`src/rtl/bus_arb_rr_pkg.sv`:
```
// Shared types and helpers for the round-robin bus arbiter.
// Holds the grant FSM state encoding and a width helper used for sizing vectors.
package bus_arb_pkg;

    typedef enum logic [1:0] {
        IDLE  = 2'd0,
        BBUSY = 2'd1,
        BWAIT = 2'd2,
        BFREE = 2'd3
    } arb_state_t;

    // Number of bits needed to index 'value' items, never less than one.
    function automatic int clog2_min1(input int value);
        int bits;
        bits = 0;
        for (int i = 0; i < 31; i++) begin
            if ((1 << i) < value) begin
                bits = i + 1;
            end
        end
        return (bits < 1) ? 1 : bits;
    endfunction

endpackage

```
`src/rtl/bus_arb_rr_if.sv`:
```
// Request/grant bundle between the requesting masters, the bus slave and the arbiter.
// The master modport is the arbiter's view; slave is the view of everything around it.
interface bus_arb_rr_if
    import bus_arb_pkg::*;
#(
    parameter int N_REQ = 4
) ();

    localparam int ID_W = clog2_min1(N_REQ);

    logic [N_REQ-1:0] req;
    logic             done;
    logic             dly;
    logic [N_REQ-1:0] gnt;
    logic [ID_W-1:0]  gnt_id;
    logic             busy;
    logic             timeout;

    modport master (
        input  req,
        input  done,
        input  dly,
        output gnt,
        output gnt_id,
        output busy,
        output timeout
    );

    modport slave (
        output req,
        output done,
        output dly,
        input  gnt,
        input  gnt_id,
        input  busy,
        input  timeout
    );

endinterface

```
`src/rtl/bus_arb_rr_rr_pick.sv`:
```
// Round-robin winner selection: first asserted request at or above i_ptr, wrapping.
// Purely combinational; i_ptr is expected to be below N.
module rr_pick
    import bus_arb_pkg::*;
#(
    parameter int N = 4
) (
    input  logic [N-1:0]                i_req,
    input  logic [clog2_min1(N)-1:0]    i_ptr,
    output logic                        o_valid,
    output logic [clog2_min1(N)-1:0]    o_id
);

    localparam int ID_W = clog2_min1(N);

    logic [ID_W:0]   w_sum [N];
    logic [ID_W-1:0] w_idx [N];
    logic [N-1:0]    w_rot;

    // Rotate the request vector so that position 0 is the pointer slot.
    generate
        for (genvar gi = 0; gi < N; gi++) begin : g_rot
            assign w_sum[gi] = {1'b0, i_ptr} + (ID_W+1)'(gi);
            assign w_idx[gi] = (w_sum[gi] >= (ID_W+1)'(N))
                             ? ID_W'(w_sum[gi] - (ID_W+1)'(N))
                             : w_sum[gi][ID_W-1:0];
            assign w_rot[gi] = i_req[w_idx[gi]];
        end
    endgenerate

    always_comb begin
        o_valid = 1'b0;
        o_id    = '0;
        for (int k = N - 1; k >= 0; k--) begin
            if (w_rot[k]) begin
                o_valid = 1'b1;
                o_id    = w_idx[k];
            end
        end
    end

endmodule

```
`src/rtl/bus_arb_rr.sv`:
```
// N-requester bus arbiter with IDLE/BBUSY/BWAIT/BFREE grant FSM, round-robin selection,
// programmable turnaround interval and optional hold timeout that revokes a stuck grant.
module bus_arb_rr
    import bus_arb_pkg::*;
#(
    parameter int N_REQ       = 4,
    parameter int FREE_CYCLES = 1,
    parameter int MAX_HOLD    = 0
) (
    input  logic          clk,
    input  logic          rst_n,
    bus_arb_rr_if.master  arb_bus
);

    localparam int ID_W   = clog2_min1(N_REQ);
    localparam int HOLD_W = clog2_min1(MAX_HOLD + 1);
    localparam int FREE_W = clog2_min1(FREE_CYCLES + 1);

    // The hold timer reads MAX_HOLD-1 during the MAX_HOLD-th owned cycle.
    localparam logic [HOLD_W-1:0] HOLD_LAST = HOLD_W'((MAX_HOLD > 0) ? (MAX_HOLD - 1) : 0);
    localparam logic [FREE_W-1:0] FREE_LAST = FREE_W'(FREE_CYCLES);
    localparam logic [ID_W-1:0]   LAST_ID   = ID_W'(N_REQ - 1);

    arb_state_t        r_state, w_state_next;
    logic [ID_W-1:0]   r_owner, w_owner_next;
    logic [ID_W-1:0]   r_ptr, w_ptr_next;
    logic [HOLD_W-1:0] r_hold, w_hold_next;
    logic [FREE_W-1:0] r_free, w_free_next;
    logic              r_timeout, w_timeout_next;

    logic              w_pick_valid;
    logic [ID_W-1:0]   w_pick_id;
    logic              w_hold_expired;
    logic              w_grant;
    logic              w_busy;

    rr_pick #(
        .N (N_REQ)
    ) u_pick (
        .i_req   (arb_bus.req),
        .i_ptr   (r_ptr),
        .o_valid (w_pick_valid),
        .o_id    (w_pick_id)
    );

    assign w_hold_expired = (MAX_HOLD != 0) && (r_hold == HOLD_LAST);

    always_ff @(posedge clk or negedge rst_n) begin
        if (!rst_n) begin
            r_state   <= IDLE;
            r_owner   <= '0;
            r_ptr     <= '0;
            r_hold    <= '0;
            r_free    <= '0;
            r_timeout <= 1'b0;
        end else begin
            r_state   <= w_state_next;
            r_owner   <= w_owner_next;
            r_ptr     <= w_ptr_next;
            r_hold    <= w_hold_next;
            r_free    <= w_free_next;
            r_timeout <= w_timeout_next;
        end
    end

    always_comb begin
        w_state_next   = r_state;
        w_owner_next   = r_owner;
        w_ptr_next     = r_ptr;
        w_hold_next    = r_hold;
        w_free_next    = r_free;
        w_timeout_next = 1'b0;
        w_grant        = 1'b0;

        case (r_state)
            IDLE: begin
                w_grant = w_pick_valid;
            end
            BBUSY: begin
                w_hold_next = (r_hold == '1) ? r_hold : r_hold + 1'b1;
                if (w_hold_expired) begin
                    w_state_next   = BFREE;
                    w_timeout_next = 1'b1;
                end else if (arb_bus.done) begin
                    w_state_next = arb_bus.dly ? BWAIT : BFREE;
                end
            end
            BWAIT: begin
                w_hold_next = (r_hold == '1) ? r_hold : r_hold + 1'b1;
                if (w_hold_expired) begin
                    w_state_next   = BFREE;
                    w_timeout_next = 1'b1;
                end else if (!arb_bus.dly) begin
                    w_state_next = BFREE;
                end
            end
            BFREE: begin
                if (r_free >= FREE_LAST) begin
                    w_state_next = IDLE;
                    w_grant      = w_pick_valid;
                end else begin
                    w_free_next = r_free + 1'b1;
                end
            end
            default: begin
                w_state_next = IDLE;
            end
        endcase

        // The free counter reads 1 during the first turnaround cycle.
        if ((w_state_next == BFREE) && (r_state != BFREE)) begin
            w_free_next = FREE_W'(1);
        end

        if (w_grant) begin
            w_state_next = BBUSY;
            w_owner_next = w_pick_id;
            w_ptr_next   = (w_pick_id == LAST_ID) ? '0 : w_pick_id + 1'b1;
            w_hold_next  = '0;
        end
    end

    assign w_busy          = (r_state == BBUSY) || (r_state == BWAIT);
    assign arb_bus.busy    = w_busy;
    assign arb_bus.gnt_id  = r_owner;
    assign arb_bus.timeout = r_timeout;

    generate
        for (genvar gi = 0; gi < N_REQ; gi++) begin : g_gnt
            assign arb_bus.gnt[gi] = w_busy && (r_owner == ID_W'(gi));
        end
    endgenerate

endmodule

```
`src/flat_wrapper.sv`:
```
// flat-port wrapper written by rule: the top's interface ports become plain ports
module bus_arb_rr_flat import bus_arb_pkg::*;
#(
    parameter int N_REQ       = 4,
    parameter int FREE_CYCLES = 1,
    parameter int MAX_HOLD    = 0
)
  (clk, rst_n, arb_bus_req, arb_bus_done, arb_bus_dly, arb_bus_gnt, arb_bus_gnt_id, arb_bus_busy, arb_bus_timeout);
  bus_arb_rr_if #(.N_REQ(N_REQ)) arb_bus_i ();
  input  logic clk;
  input  logic rst_n;
  input wire logic [$bits(arb_bus_i.req)-1:0] arb_bus_req;
  input wire logic [$bits(arb_bus_i.done)-1:0] arb_bus_done;
  input wire logic [$bits(arb_bus_i.dly)-1:0] arb_bus_dly;
  output wire logic [$bits(arb_bus_i.gnt)-1:0] arb_bus_gnt;
  output wire logic [$bits(arb_bus_i.gnt_id)-1:0] arb_bus_gnt_id;
  output wire logic [$bits(arb_bus_i.busy)-1:0] arb_bus_busy;
  output wire logic [$bits(arb_bus_i.timeout)-1:0] arb_bus_timeout;
  assign arb_bus_i.req = arb_bus_req;
  assign arb_bus_i.done = arb_bus_done;
  assign arb_bus_i.dly = arb_bus_dly;
  assign arb_bus_gnt = arb_bus_i.gnt;
  assign arb_bus_gnt_id = arb_bus_i.gnt_id;
  assign arb_bus_busy = arb_bus_i.busy;
  assign arb_bus_timeout = arb_bus_i.timeout;
  bus_arb_rr #(.N_REQ(N_REQ), .FREE_CYCLES(FREE_CYCLES), .MAX_HOLD(MAX_HOLD)) u_core (.clk(clk), .rst_n(rst_n), .arb_bus(arb_bus_i));
endmodule
```
`config.mk`:
```
export PLATFORM = asap7
export DESIGN_NAME = bus_arb_rr_flat
export DESIGN_NICKNAME = d
export VERILOG_FILES = /design/src/rtl/bus_arb_rr_pkg.sv /design/src/rtl/bus_arb_rr_if.sv /design/src/rtl/bus_arb_rr_rr_pick.sv /design/src/rtl/bus_arb_rr.sv /design/src/flat_wrapper.sv
export SDC_FILE = /design/constraint.sdc
export NUM_CORES = 1
export LEC_CHECK = 0
export ABC_AREA = 1
export BUFFER_PORTS_ARGS = -buffer_cell BUFx3_ASAP7_75t_R
export CAP_MARGIN = 10
export CORE_UTILIZATION = 35
export CORNER = TC
export DETAILED_ROUTE_END_ITERATION = 10
export PLACE_DENSITY = 0.57
export SLEW_MARGIN = 5
export SYNTH_ARGS = -nofsm -noshare
export SYNTH_HDL_FRONTEND = slang
export SYNTH_SLANG_ARGS = --single-unit
```
`constraint.sdc`:
```
# times in ps, capacitances in fF
create_clock -name clk -period 270 [get_ports clk]
set_clock_uncertainty 20 [all_clocks]
set_input_delay 40.5 -clock clk [delete_from_list [all_inputs] [get_ports clk]]
set_output_delay 40.5 -clock clk [all_outputs]
set_load 0.5 [all_outputs]
```
### Word level (Yosys, flattened, before mapping)

Cells that the tools add are included.

* flip-flop bits (word level): 7
* word-level logic and storage cells: 74

* $add $sub $neg: 9
* order comparisons: 9
* equal/unequal tests: 10
* mux-type cells: 32
* reduce and logical (&&, ||, !) cells: 10

Operator list (count)
* $mux 2: 13
* $mux 1: 13
* $eq 2x2->1 const B: 6
* $lt 2x3->1 const B: 4
* $ge 3x3->1 const B: 3
* $bmux 1 s2: 4
* $sub 2x1->2 const B: 4
* $add 2x2->3 const B: 2
* $pmux 2 s3: 1
* $logic_and 1x1->1: 5
* $eq 2x1->1 const B: 2
* $logic_not 2->1: 2
* $ne 2x2->1 const B: 2
* $add 2x1->3 const B: 1
* $ge 2x3->1 const B: 1
* $add 2x1->2 const B: 1
* $pmux 1 s2: 1
* $reduce_and 2->1: 1
* $reduce_bool 2->1: 1
* $add 1x1->1 const B: 1
* $ge 1x1->1 const B: 1
* $logic_or 1x1->1: 1

### Logic depth before layout (Yosys ltp)

Gate-level depths: netlist (run 1).

* depth after elaboration: 12
* depth in mapped cells: 10
* depth with buffers taken out: 9

### Modules after synthesis

A second synthesis (run 1) with hierarchy kept.

* cells, all modules: 94
* area, all modules: 11.139 sq um

Modules (own cells, without submodules)
* bus_arb_rr: times used 1, cells each 50, area each 6.634 sq um, seq. area each 2.654 sq um
* rr_pick: times used 1, cells each 44, area each 4.505 sq um, seq. area each 0.000 sq um

### Least setup slack after synthesis (run 1)

OpenSTA, ideal clock, no wires.

* path type: reg-to-reg
* from: register u_core.r_ptr[0]
* to: register u_core.r_ptr[1]
* arrival time: 241.2 ps
* required time: 225.1 ps
* slack: -16.1 ps
* cell stages (with the launch flop): 11
* path through: DFFASRHQNx1 BUFx6f INVx2 NAND2x1 AOI21x1 NOR2x1 INVx1 NAND2x1 AOI21x1 NOR3x1 OAI21x1

* word-level cells in the longest chain between the ends: 11
* elaborated cells on any way between the ends: 36
* those cells by class: 8 x add/sub; 4 x order compare; 1 x eq/ne; 23 x mux

RTL lines
* start, declared: RTL line bus_arb_rr.sv:26 `logic [ID_W-1:0] r_ptr, w_ptr_next;`
* start signal, assigned: RTL line bus_arb_rr.sv:59 `r_ptr <= w_ptr_next;`
* $add 2x2->3: RTL line bus_arb_rr_rr_pick.sv:23 `assign w_sum[gi] = {1'b0, i_ptr} + (ID_W+1)'(gi);`
* $ge 3x3->1 or $sub 2x1->2 (tied branches): RTL line bus_arb_rr_rr_pick.sv:24, bus_arb_rr_rr_pick.sv:25
* $mux 2: RTL line bus_arb_rr_rr_pick.sv:25 `? ID_W'(w_sum[gi] - (ID_W+1)'(N))`
* $bmux 1 s2: RTL line bus_arb_rr_rr_pick.sv:27 `assign w_rot[gi] = i_req[w_idx[gi]];`
* $mux 1 (not written as such): RTL line bus_arb_rr_rr_pick.sv:27
* $mux 2 or $mux 1 (tied branches) (4 in a row): RTL line bus_arb_rr_rr_pick.sv:35 `if (w_rot[k]) begin`
* $add 2x1->2 (tied with other cells): RTL line bus_arb_rr.sv:118 `w_ptr_next = (w_pick_id == LAST_ID) ? '0 : w_pick_id + 1'b1;`
* $mux 2 or $pmux 1 s2 (tied branches): RTL line bus_arb_rr.sv:118, bus_arb_rr.sv:75

Parallel ways exist; a longest one is shown, timed or not. The select of a mux whose other input is x is not followed.
A chain may end at the register's enable or synchronous reset.

### Final worst setup path (run 1)

Ends and elaborated chain as after synthesis.

==> results of run 1 <==
-- flip-flops by register name, indices dropped and copies added, names as in the netlist --
name and cells:
u_core.arb_bus.gnt_id 2, u_core.r_ptr 2, u_core.r_state 2, u_core.r_free 1
-- power groups by stage --
stage          combinational (mW)  sequential (mW)  clock (mW)
3_5_place_dp                0.397           0.0667           0
6_report                    0.432           0.0668      0.0266
2_1_floorplan               0.290           0.0664           0
3_3_place_gp                0.394           0.0665           0
5_1_grt                     0.452           0.0679      0.0285
4_1_cts                     0.426           0.0667      0.0274
-- per-layer routing --
metal / global-route usage, % / part of all wire (%)
M2: 11.6 / 41
M5: 1.37 / 2.2
M3: 10.5 / 51
M4: 1.55 / 5.7
M6: 0 / 0
M7: 0 / 0
-- kinds of logic after synthesis --
kind of cell              Yosys count  share of synthesized area, %
xor gates and xnor gates            3                          4.25
buffers and inverters              18                          10.3
AOI/OAI and AO/OA                  22                          21.6
DFF                                 7                          23.4
and+or+nand+nor                    47                          39.6
other                               2                         0.772
-- area by class of cell --
cell class | instances | area, um2
tie cells | 8 | 0.350
multi-input cells | 72 | 7.60
repair buffers | 39 | 3.56
flip-flops and latches | 7 | 2.65
inverters | 15 | 0.758
well taps | 40 | 1.17
fillers | 175 | 14.0
clock buffers | 4 | 0.292
-- per-stage QoR --
stage / hold WS (ps) / worst slack [ps] / TNS (ps)
after detailed placement: 16.6 / -16.6 / -36.7
after CTS: 4.03 / -11.6 / -35.7
after global placement: 16.2 / -13.2 / -25.0
after global routing: 4.47 / -22.7 / -87.9
after floorplan: -0.663 / -12.8 / -24.0
final: 5.58 / -11.1 / -31.1
-- timing repair --
item	4_1_cts	5_1_grt
gates resized for setup	5	2
gates cloned	1	0
setup buffers	5	1
setup endpoints to repair	4	9
endpoints found under the hold margin	7	0
pin swaps	12	8
hold buffers	2	0
-- synthesized netlist by cell type --
cell	number	area (um2)
BUFx2	1	0.0729
NOR2x1	17	1.49
BUFx12f	1	0.262
AND3x1	4	0.350
INVx2	2	0.117
NAND3x1	1	0.160
TIEHIx1	1	0.0437
AOI21x1	8	0.933
BUFx6f	1	0.146
NOR2x2	1	0.146
XOR2x2	2	0.321
INVx1	13	0.569
OA21x2	2	0.204
OAI22x1	1	0.146
TIELOx1	1	0.0437
AO21x1	4	0.350
OAI21x1	7	0.816
OR3x1	1	0.0875
XNOR2x2	1	0.160
NAND2x2	3	0.437
NOR3x1	1	0.160
AND2x2	2	0.175
NAND2x1	17	1.49
DFFASRHQNx1	7	2.65
-- worst max-delay path, cell delays in order, from the launching register on --
cell	delay, ps
DFFASRHQNx1	66
BUFx6f	31
BUFx6f	20
OAI21x1	18
NOR2x2	18
AOI21x1	30
NAND2x2	17
NOR2x1	19
NAND3x1	14
OAI21x1	9
-- worst max-delay path by stage --
stage | startpoint | slack, ps | end
CTS | u_core.r_ptr[0] | -12 | u_core.r_ptr[1]
finish | u_core.r_ptr[0] | -11 | u_core.r_ptr[1]
floorplan | u_core.r_ptr[0] | -13 | u_core.r_ptr[1]
global placement | u_core.r_ptr[0] | -13 | u_core.r_ptr[1]
global route | u_core.r_ptr[0] | -23 | u_core.r_ptr[1]
detailed placement | u_core.r_ptr[0] | -17 | u_core.r_ptr[1]
==> metrics.md, run 1 <==
| Metric | Value |
|---|---|
| Status | finished, violations left |
| Failing checks | negative setup slack |
| Peak VDD IR | 0.0134 V |
| CTS sink cnt | 7 |
| Final hold vios | 0 |
| Logic pwr share | 82.2% |
| Total core area | 30.3 um2 |
| Crit path DAT | 280 ps |
| Final core occ | 54.0% |
| Die ar. | 59.1 um2 |
| Routed WL | 229 um |
| DRC viols | 0 |
| CTS tree | built |
| Commonest non-fill, non-tap cell in the layout | BUFx3 |
| Commonest cells after routing, fill and taps aside | BUFx3, NOR2x1, NAND2x1 |
| Setup ws final | -11.1 ps |
| Final Wtd Congestion | 0.476 |
| R2R depth | 9 |
| IO buf count | 14 |
| Critical R2R Capture | u_core.r_ptr[1] |
| Post-Place Cells | 172 |
| 1st-pass router iterations | 1 |
| DP Wirelength | 189 um |
| # setup viols final | 4 |
| Crit end category | register |
| Switch share | 47.1% |
| WL per Instance | 1.24 um |
| Vias in the first global route | 928 |
| Netlist Area Pre-Place | 11.3 um2 |
| Drt via density | 5.25 |
| M2 wire length | 93 um |
| Pin count of the biggest net entering global routing | 8 |
| Cells after Synth | 99 |
| Worst slew pin tran | 52.7 ps |
| R2r startpoint | u_core.r_ptr[0] |
| I/O pin count | 16 |
| Switch Pwr | 247 uW |
| CTS Buffer Depth | 2 |
| Starting Density | 37.4% |
| Worst Hold Depth | 3 |
| R2r setup slk | -11 ps |
| Die H | 7.69 um |
| Total grt overflow | 0 |
| Mean Syn Cell Area | 0.114 um2 |
| First-pass GRT wire length | 399 um |
| Number of CTS-inserted buffers | 3 |
| Routed wl M4 | 13 um |
| Fmax | 3.56 GHz |
| Max Cap Viol | 0 |
| Min-delay src | arb_bus_done |
| Seq cells post-synth | 7 |
| Final min period | 281 ps |
| DP Area | 15.0 um2 |
| Clock latency on the worst-skew pair | 37 ps |
| DR iter-0 viols | 0 |
| Clock power frac | 5.1% |
| Final layout net count | 154 |
| Startpoint Class | register |
| Total chip power | 525 uW |
| Yosys warnings | 1 |
| CTS root buffer | BUFx2 |
| Synthesis-to-layout area growth | 44.5% |
| Clock edge transition at the registers on the reported setup and hold paths | 16 ps |
| RSZ-0062 raised after global routing | true |
| Leakage | 12.0 nW |
| Post-route ant nets | 0 |
| Tcrit/Tclk final | 104% |
| Die X | 7.69 um |
| Layout Cells excl Fill | 185 |
| Max FO, Critical Path | 7 |
| Total global-route track usage | 5.17% |
| Kind of critical path | reg -> reg |
| Crit path required time | 269 ps |
| H-Tree Depth | 1 |
| Worst hold path type | in -> reg |
| Post-synthesis sequential area ratio | 23.4% |
| Slew HR | 83.5% |
| Detailed-route via count | 972 |
| Pint | 278 uW |
| Hold worst-path end | u_core.r_state[1] |
| Fin area | 16.4 um2 |
| Pins Over Slew Limit | 0 |
| Share of post-route cells with drive strength above 1 | 42.1% |
| Cell Pwr Density | 32100 nW/um2 |
| Diodes inserted | 0 |
| Post-synth cell types | 24 |
| Sequential fraction of design power | 12.7% |
| # rows | 20 |
| M3 Routed Length | 116 um |
Power figures use the tool's default switching activity.
==> run 2, diff against run 1 <==
BUFFER_PORTS_ARGS = -buffer_cell BUFx4_ASAP7_75t_R   (was -buffer_cell BUFx3_ASAP7_75t_R)
CAP_MARGIN = 30   (was 10)
SETUP_SLACK_MARGIN = 15.0   (was not set)
==> run 2 against run 1 <==
Net effect:
- sequential share of layout area decreased by 0.13 points
- maximum frequency decreased by 0.53%
- the flow still finishes with violations (negative setup slack)
- critical path depth unchanged
- setup slack got worse by 1.5 ps
- utilization increased by 0.43 points
- final area increased by 0.80%
==> metrics.md, run 2 (same netlist as run 1, synthesis figures left out) <==
| Metric | Value |
|---|---|
| Status | finished, violations left |
| Failing checks | negative setup slack |
| WL per Instance | 1.17 um |
| Cell Pwr Density | 31800 nW/um2 |
| Drt via density | 4.91 |
| Worst Hold Depth | 3 |
| Routed WL | 215 um |
| Commonest cells after routing, fill and taps aside | BUFx3, NOR2x1, NAND2x1 |
| Slew HR | 84.4% |
| Die X | 7.69 um |
| CTS tree | built |
| Worst hold path type | in -> reg |
| First-pass GRT wire length | 357 um |
| Pins Over Slew Limit | 0 |
| Fmax | 3.54 GHz |
| Setup WS pre-CTS | -18.6 ps |
| Total core area | 30.3 um2 |
| Post-route ant nets | 0 |
| Total grt overflow | 0 |
| Die ar. | 59.1 um2 |
| # setup viols final | 4 |
| Clock edge transition at the registers on the reported setup and hold paths | 14 ps |
| Final hold vios | 0 |
| Max Cap Viol | 0 |
| Crit path required time | 268 ps |
| CTS Buffer Depth | 2 |
| Final layout net count | 152 |
| Vias in the first global route | 873 |
| Final core occ | 54.4% |
| Die H | 7.69 um |
| RSZ-0062 raised after global routing | true |
| Peak VDD IR | 0.0134 V |
| Worst slew pin tran | 49.8 ps |
| Fin area | 16.5 um2 |
| Total global-route track usage | 4.68% |
| Tcrit/Tclk final | 105% |
| FILL cells | 169 |
| Kind of critical path | reg -> reg |
| Share of post-route cells with drive strength above 1 | 41.3% |
| Final min period | 283 ps |
| DR iter-0 viols | 7 |
| DRC viols | 0 |
| Synthesis-to-layout area growth | 45.7% |
| Leakage | 12.2 nW |
| Starting Density | 37.4% |
| DP Area | 15.1 um2 |
| DP Wirelength | 174 um |
| 1st-pass router iterations | 2 |
| Diodes inserted | 0 |
| Crit path DAT | 281 ps |
| Crit end category | register |
| Number of CTS-inserted buffers | 3 |
| IO buf count | 14 |
| Detailed-route via count | 899 |
| R2R depth | 9 |
| Setup TNS Final | -42.6 ps |
| Pin count of the biggest net entering global routing | 8 |
| # rows | 20 |
| Setup ws final | -12.6 ps |
| CTS sink cnt | 7 |
| H-Tree Depth | 1 |
| Clock latency on the worst-skew pair | 37 ps |
| I/O pin count | 16 |
| Startpoint Class | register |
| CTS root buffer | BUFx2 |
| Final Wtd Congestion | 0.507 |
| Commonest non-fill, non-tap cell in the layout | BUFx3 |
| Max FO, Critical Path | 6 |
## run 2: worst max-delay path, cell delays in order, from the launching register on
cell and delay (ps):
DFFASRHQNx1 66, BUFx6f 30, INVx5 12, NAND2x2 14, AOI21x1 18, NOR2x1 22
BUFx3 23, AOI21x1 18, NOR3x1 22, OAI21x1 15
## run 2: final timing paths
| path | startpoint | endpoint | slack (ps) |
|---|---|---|---|
| min in group asynchronous | rst_n | u_core.arb_bus.gnt_id[1] | 17 |
| min | arb_bus_done | u_core.r_state[1] | 16 |
| max | u_core.r_ptr[0] | u_core.r_ptr[1] | -13 |
| min reg2reg | u_core.r_free | u_core.r_free | 35 |
| max in group asynchronous | rst_n | u_core.r_free | 199 |
| max reg2reg | u_core.r_ptr[0] | u_core.r_ptr[1] | -13 |
## run 2: final cells by class
type | count | area [um2] | share of cell area, %
clock buffers | 4 | 0.292 | 1.77
inverters | 15 | 0.744 | 4.51
multi-input cells | 72 | 7.65 | 46.4
flip-flops and latches | 7 | 2.65 | 16.1
well taps | 40 | 1.17 | 7.07
tie cells | 8 | 0.350 | 2.12
repair buffers | 37 | 3.65 | 22.1
## run 2: report_power, final
group          internal [mW]  switching (mW)
combinational          0.211           0.222
sequential            0.0528          0.0126
clock                 0.0149          0.0108
## run 2: what timing repair did
item / in CTS / in global routing
endpoints found under the setup margin: 9 / 9
endpoints found under the hold margin: 7 / 0
hold buffers: 2 / 0
gates cloned: 1 / 0
setup buffers: 4 / 2
gates resized for setup: 7 / 4
pin swaps: 7 / 9
## run 2: metal layers
metal / vias up / global-route usage, % / part of all wire [%] / wire length, um
M1: 386 / - / - / -
M6: 0 / 0 / 0 / 0
M3: 29 / 9.11 / 50 / 108
M4: 8 / 1.34 / 5.1 / 11
M2: 476 / 10.8 / 40 / 87
M5: 0 / 1.52 / 3.3 / 7
M7: - / 0 / 0 / 0
## run 2: through the flow
stage	power (mW)	hold slack (ps)	cells
after floorplan	0.356	-0.663	105
after global placement	0.462	21.9	170
after detailed placement	0.463	21.8	170
after CTS	0.514	14.5	181
after global routing	0.547	14.7	183
final	0.524	16.2	183
==> run 3, diff against run 2 <==
PLACE_DENSITY = 0.55   (was 0.57)
clock period = 352 ps   (was 270 ps; I/O delays follow)
==> run 3 against run 2 <==
Net effect:
- register-to-register slack improved by 40 ps
- wire length decreased by 12%
- final cell count decreased by 11%
- first-iteration DRC count fell by 14%
- setup slack improved by 40 ps
- largest cell class unchanged
- the run now ends clean
- power fell by 38%
- clock power is 22% lower
==> metrics.md, run 3 (same netlist as run 1, synthesis figures left out) <==
| Metric | Value |
|---|---|
| Final layout net count | 132 |
| Die X | 7.69 um |
| Setup ws final | 27.6 ps |
| Final hold vios | 0 |
| Detailed-route via count | 809 |
| Cts hold-fix bufs | 1 |
| Worst-path cell chain | INVx2, NAND2x1, AOI21x1, NOR2x1, INVx1, NAND2x1, AOI21x1, NOR3x1, OAI21x1 |
| Die ar. | 59.1 um2 |
| Max FO, Critical Path | 7 |
| Worst slew pin tran | 79.4 ps |
| Fin area | 14.2 um2 |
| I/O pin count | 16 |
| # setup viols final | 0 |
| H-Tree Depth | 1 |
| RSZ-0062 raised after global routing | false |
| Buffers plus inverters on the worst setup path | 2 |
| Synthesis-to-layout area growth | 25.7% |
| Die H | 7.69 um |
| Leakage | 9.33 nW |
| Worst path slowest cell | DFFASRHQNx1 |
| Final core occ | 47.0% |
| IO buf count | 14 |
| Status | completed |
| Fmax | 3.08 GHz |
| Clock edge transition at the registers on the reported setup and hold paths | 15 ps |
| FF/Latch Area | 2.65 um2 |
| DR iter-0 viols | 6 |
| Vias in the first global route | 783 |
| Tcrit/Tclk final | 92.1% |
| Final min period | 324 ps |
| # rows | 20 |
| DP Area | 13.9 um2 |
| FILL cells | 180 |
| Slew HR | 75.2% |
| Max incr delay on CP | 90 ps |
| Total core area | 30.3 um2 |
| Setup WS pre-CTS | 28.1 ps |
| DRC viols | 0 |
| First-pass GRT wire length | 331 um |
| R2r startpoint | u_core.r_ptr[0] |
| Final Wtd Congestion | 0.477 |
| Peak VDD IR | 0.00905 V |
| Pin count of the biggest net entering global routing | 8 |
| Pins Over Slew Limit | 0 |
| Kind of cell adding the most delay to the critical path | flip-flops |
| Total global-route track usage | 4.35% |
| Crit end category | register |
| 1st-pass router iterations | 3 |
| DP Wirelength | 169 um |
| Crit path required time | 350 ps |
| Postcts setup bufs | 0 |
| Share of post-route cells with drive strength above 1 | 27.6% |
| Setup TNS Final | 0 ps |
| Crit path DAT | 323 ps |
| Resize count post-CTS | 0 |
| Max Cap Viol | 0 |
| CTS root buffer | BUFx2 |
| Cell Pwr Density | 22800 nW/um2 |
| Number of CTS-inserted buffers | 3 |
| Startpoint Class | register |
| Kind of critical path | reg -> reg |
| Worst hold path type | in -> async |
| R2R depth | 9 |
| CTS sink cnt | 7 |
| Clock latency on the worst-skew pair | 37 ps |
| WL per Instance | 1.17 um |
| R2r setup slk | 28 ps |
| Total grt overflow | 0 |
| Drt via density | 4.96 |
| Post-route ant nets | 0 |
| Routed WL | 190 um |
| Multi-input gate area | 7.42 um2 |
| Starting Density | 37.4% |
| CTS Buffer Depth | 2 |
| Critical R2R Capture | u_core.r_ptr[1] |
| Diodes inserted | 0 |
| CTS tree | built |
| Commonest cells after routing, fill and taps aside | NAND2x1, NOR2x1, BUFx4 |
[run 3: cell count changes in the layout (fill, tap and decap cells not counted), moves of 3 or more]
| cell | previous run | this run |
|---|---|---|
| BUFx3 | 18 | 2 |
| NAND2x2 | 7 | 3 |
| BUFx6f | 3 | 0 |
| BUFx4 | 10 | 14 |
| BUFx4f | 4 | 0 |
| NAND2x1 | 13 | 17 |
[run 3: worst max path at each step]
stage               cells after the start              end             from
finish                                  9  u_core.r_ptr[1]  u_core.r_ptr[0]
global placement                        9  u_core.r_ptr[1]  u_core.r_ptr[0]
detailed placement                      9  u_core.r_ptr[1]  u_core.r_ptr[0]
CTS                                     9  u_core.r_ptr[1]  u_core.r_ptr[0]
floorplan                              10  u_core.r_ptr[1]  u_core.r_ptr[0]
global route                            9  u_core.r_ptr[1]  u_core.r_ptr[0]
[run 3: per-stage QoR]
step,power (mW),hold slack (ps),instances
5_1_grt,0.342,6.78,163
4_1_cts,0.328,6.43,163
3_3_place_gp,0.307,34.3,158
2_1_floorplan,0.272,11.6,105
3_5_place_dp,0.307,34.3,158
6_report,0.325,7.38,163
[run 3: layout make-up]
class	instances	share of cell area, %
Tap cell	40	8.19
Clock buffer	4	2.05
Timing Repair Buffer	17	11.8
Multi-Input combinational cell	72	52.1
Inverter	15	4.81
Tie cell	8	2.46
Sequential cell	7	18.6
[run 3: metal layers]
layer | global-route usage [%] | vias up | wire length, um | share of wire [%]
M1 | - | 346 | - | -
M2 | 9.71 | 430 | 80 | 42
M3 | 8.04 | 27 | 88 | 46
M4 | 2.12 | 6 | 14 | 7.4
M5 | 1.52 | 0 | 6 | 3.2
M6 | 0 | 0 | 0 | 0
M7 | 0 | - | 0 | 0
[run 3: where the power goes]
| group | switching (mW) | internal [mW] |
|---|---|---|
| Clock | 0.00863 | 0.0114 |
| Combinational | 0.143 | 0.106 |
| Sequential | 0.0157 | 0.0405 |
| Total | 0.167 | 0.158 |
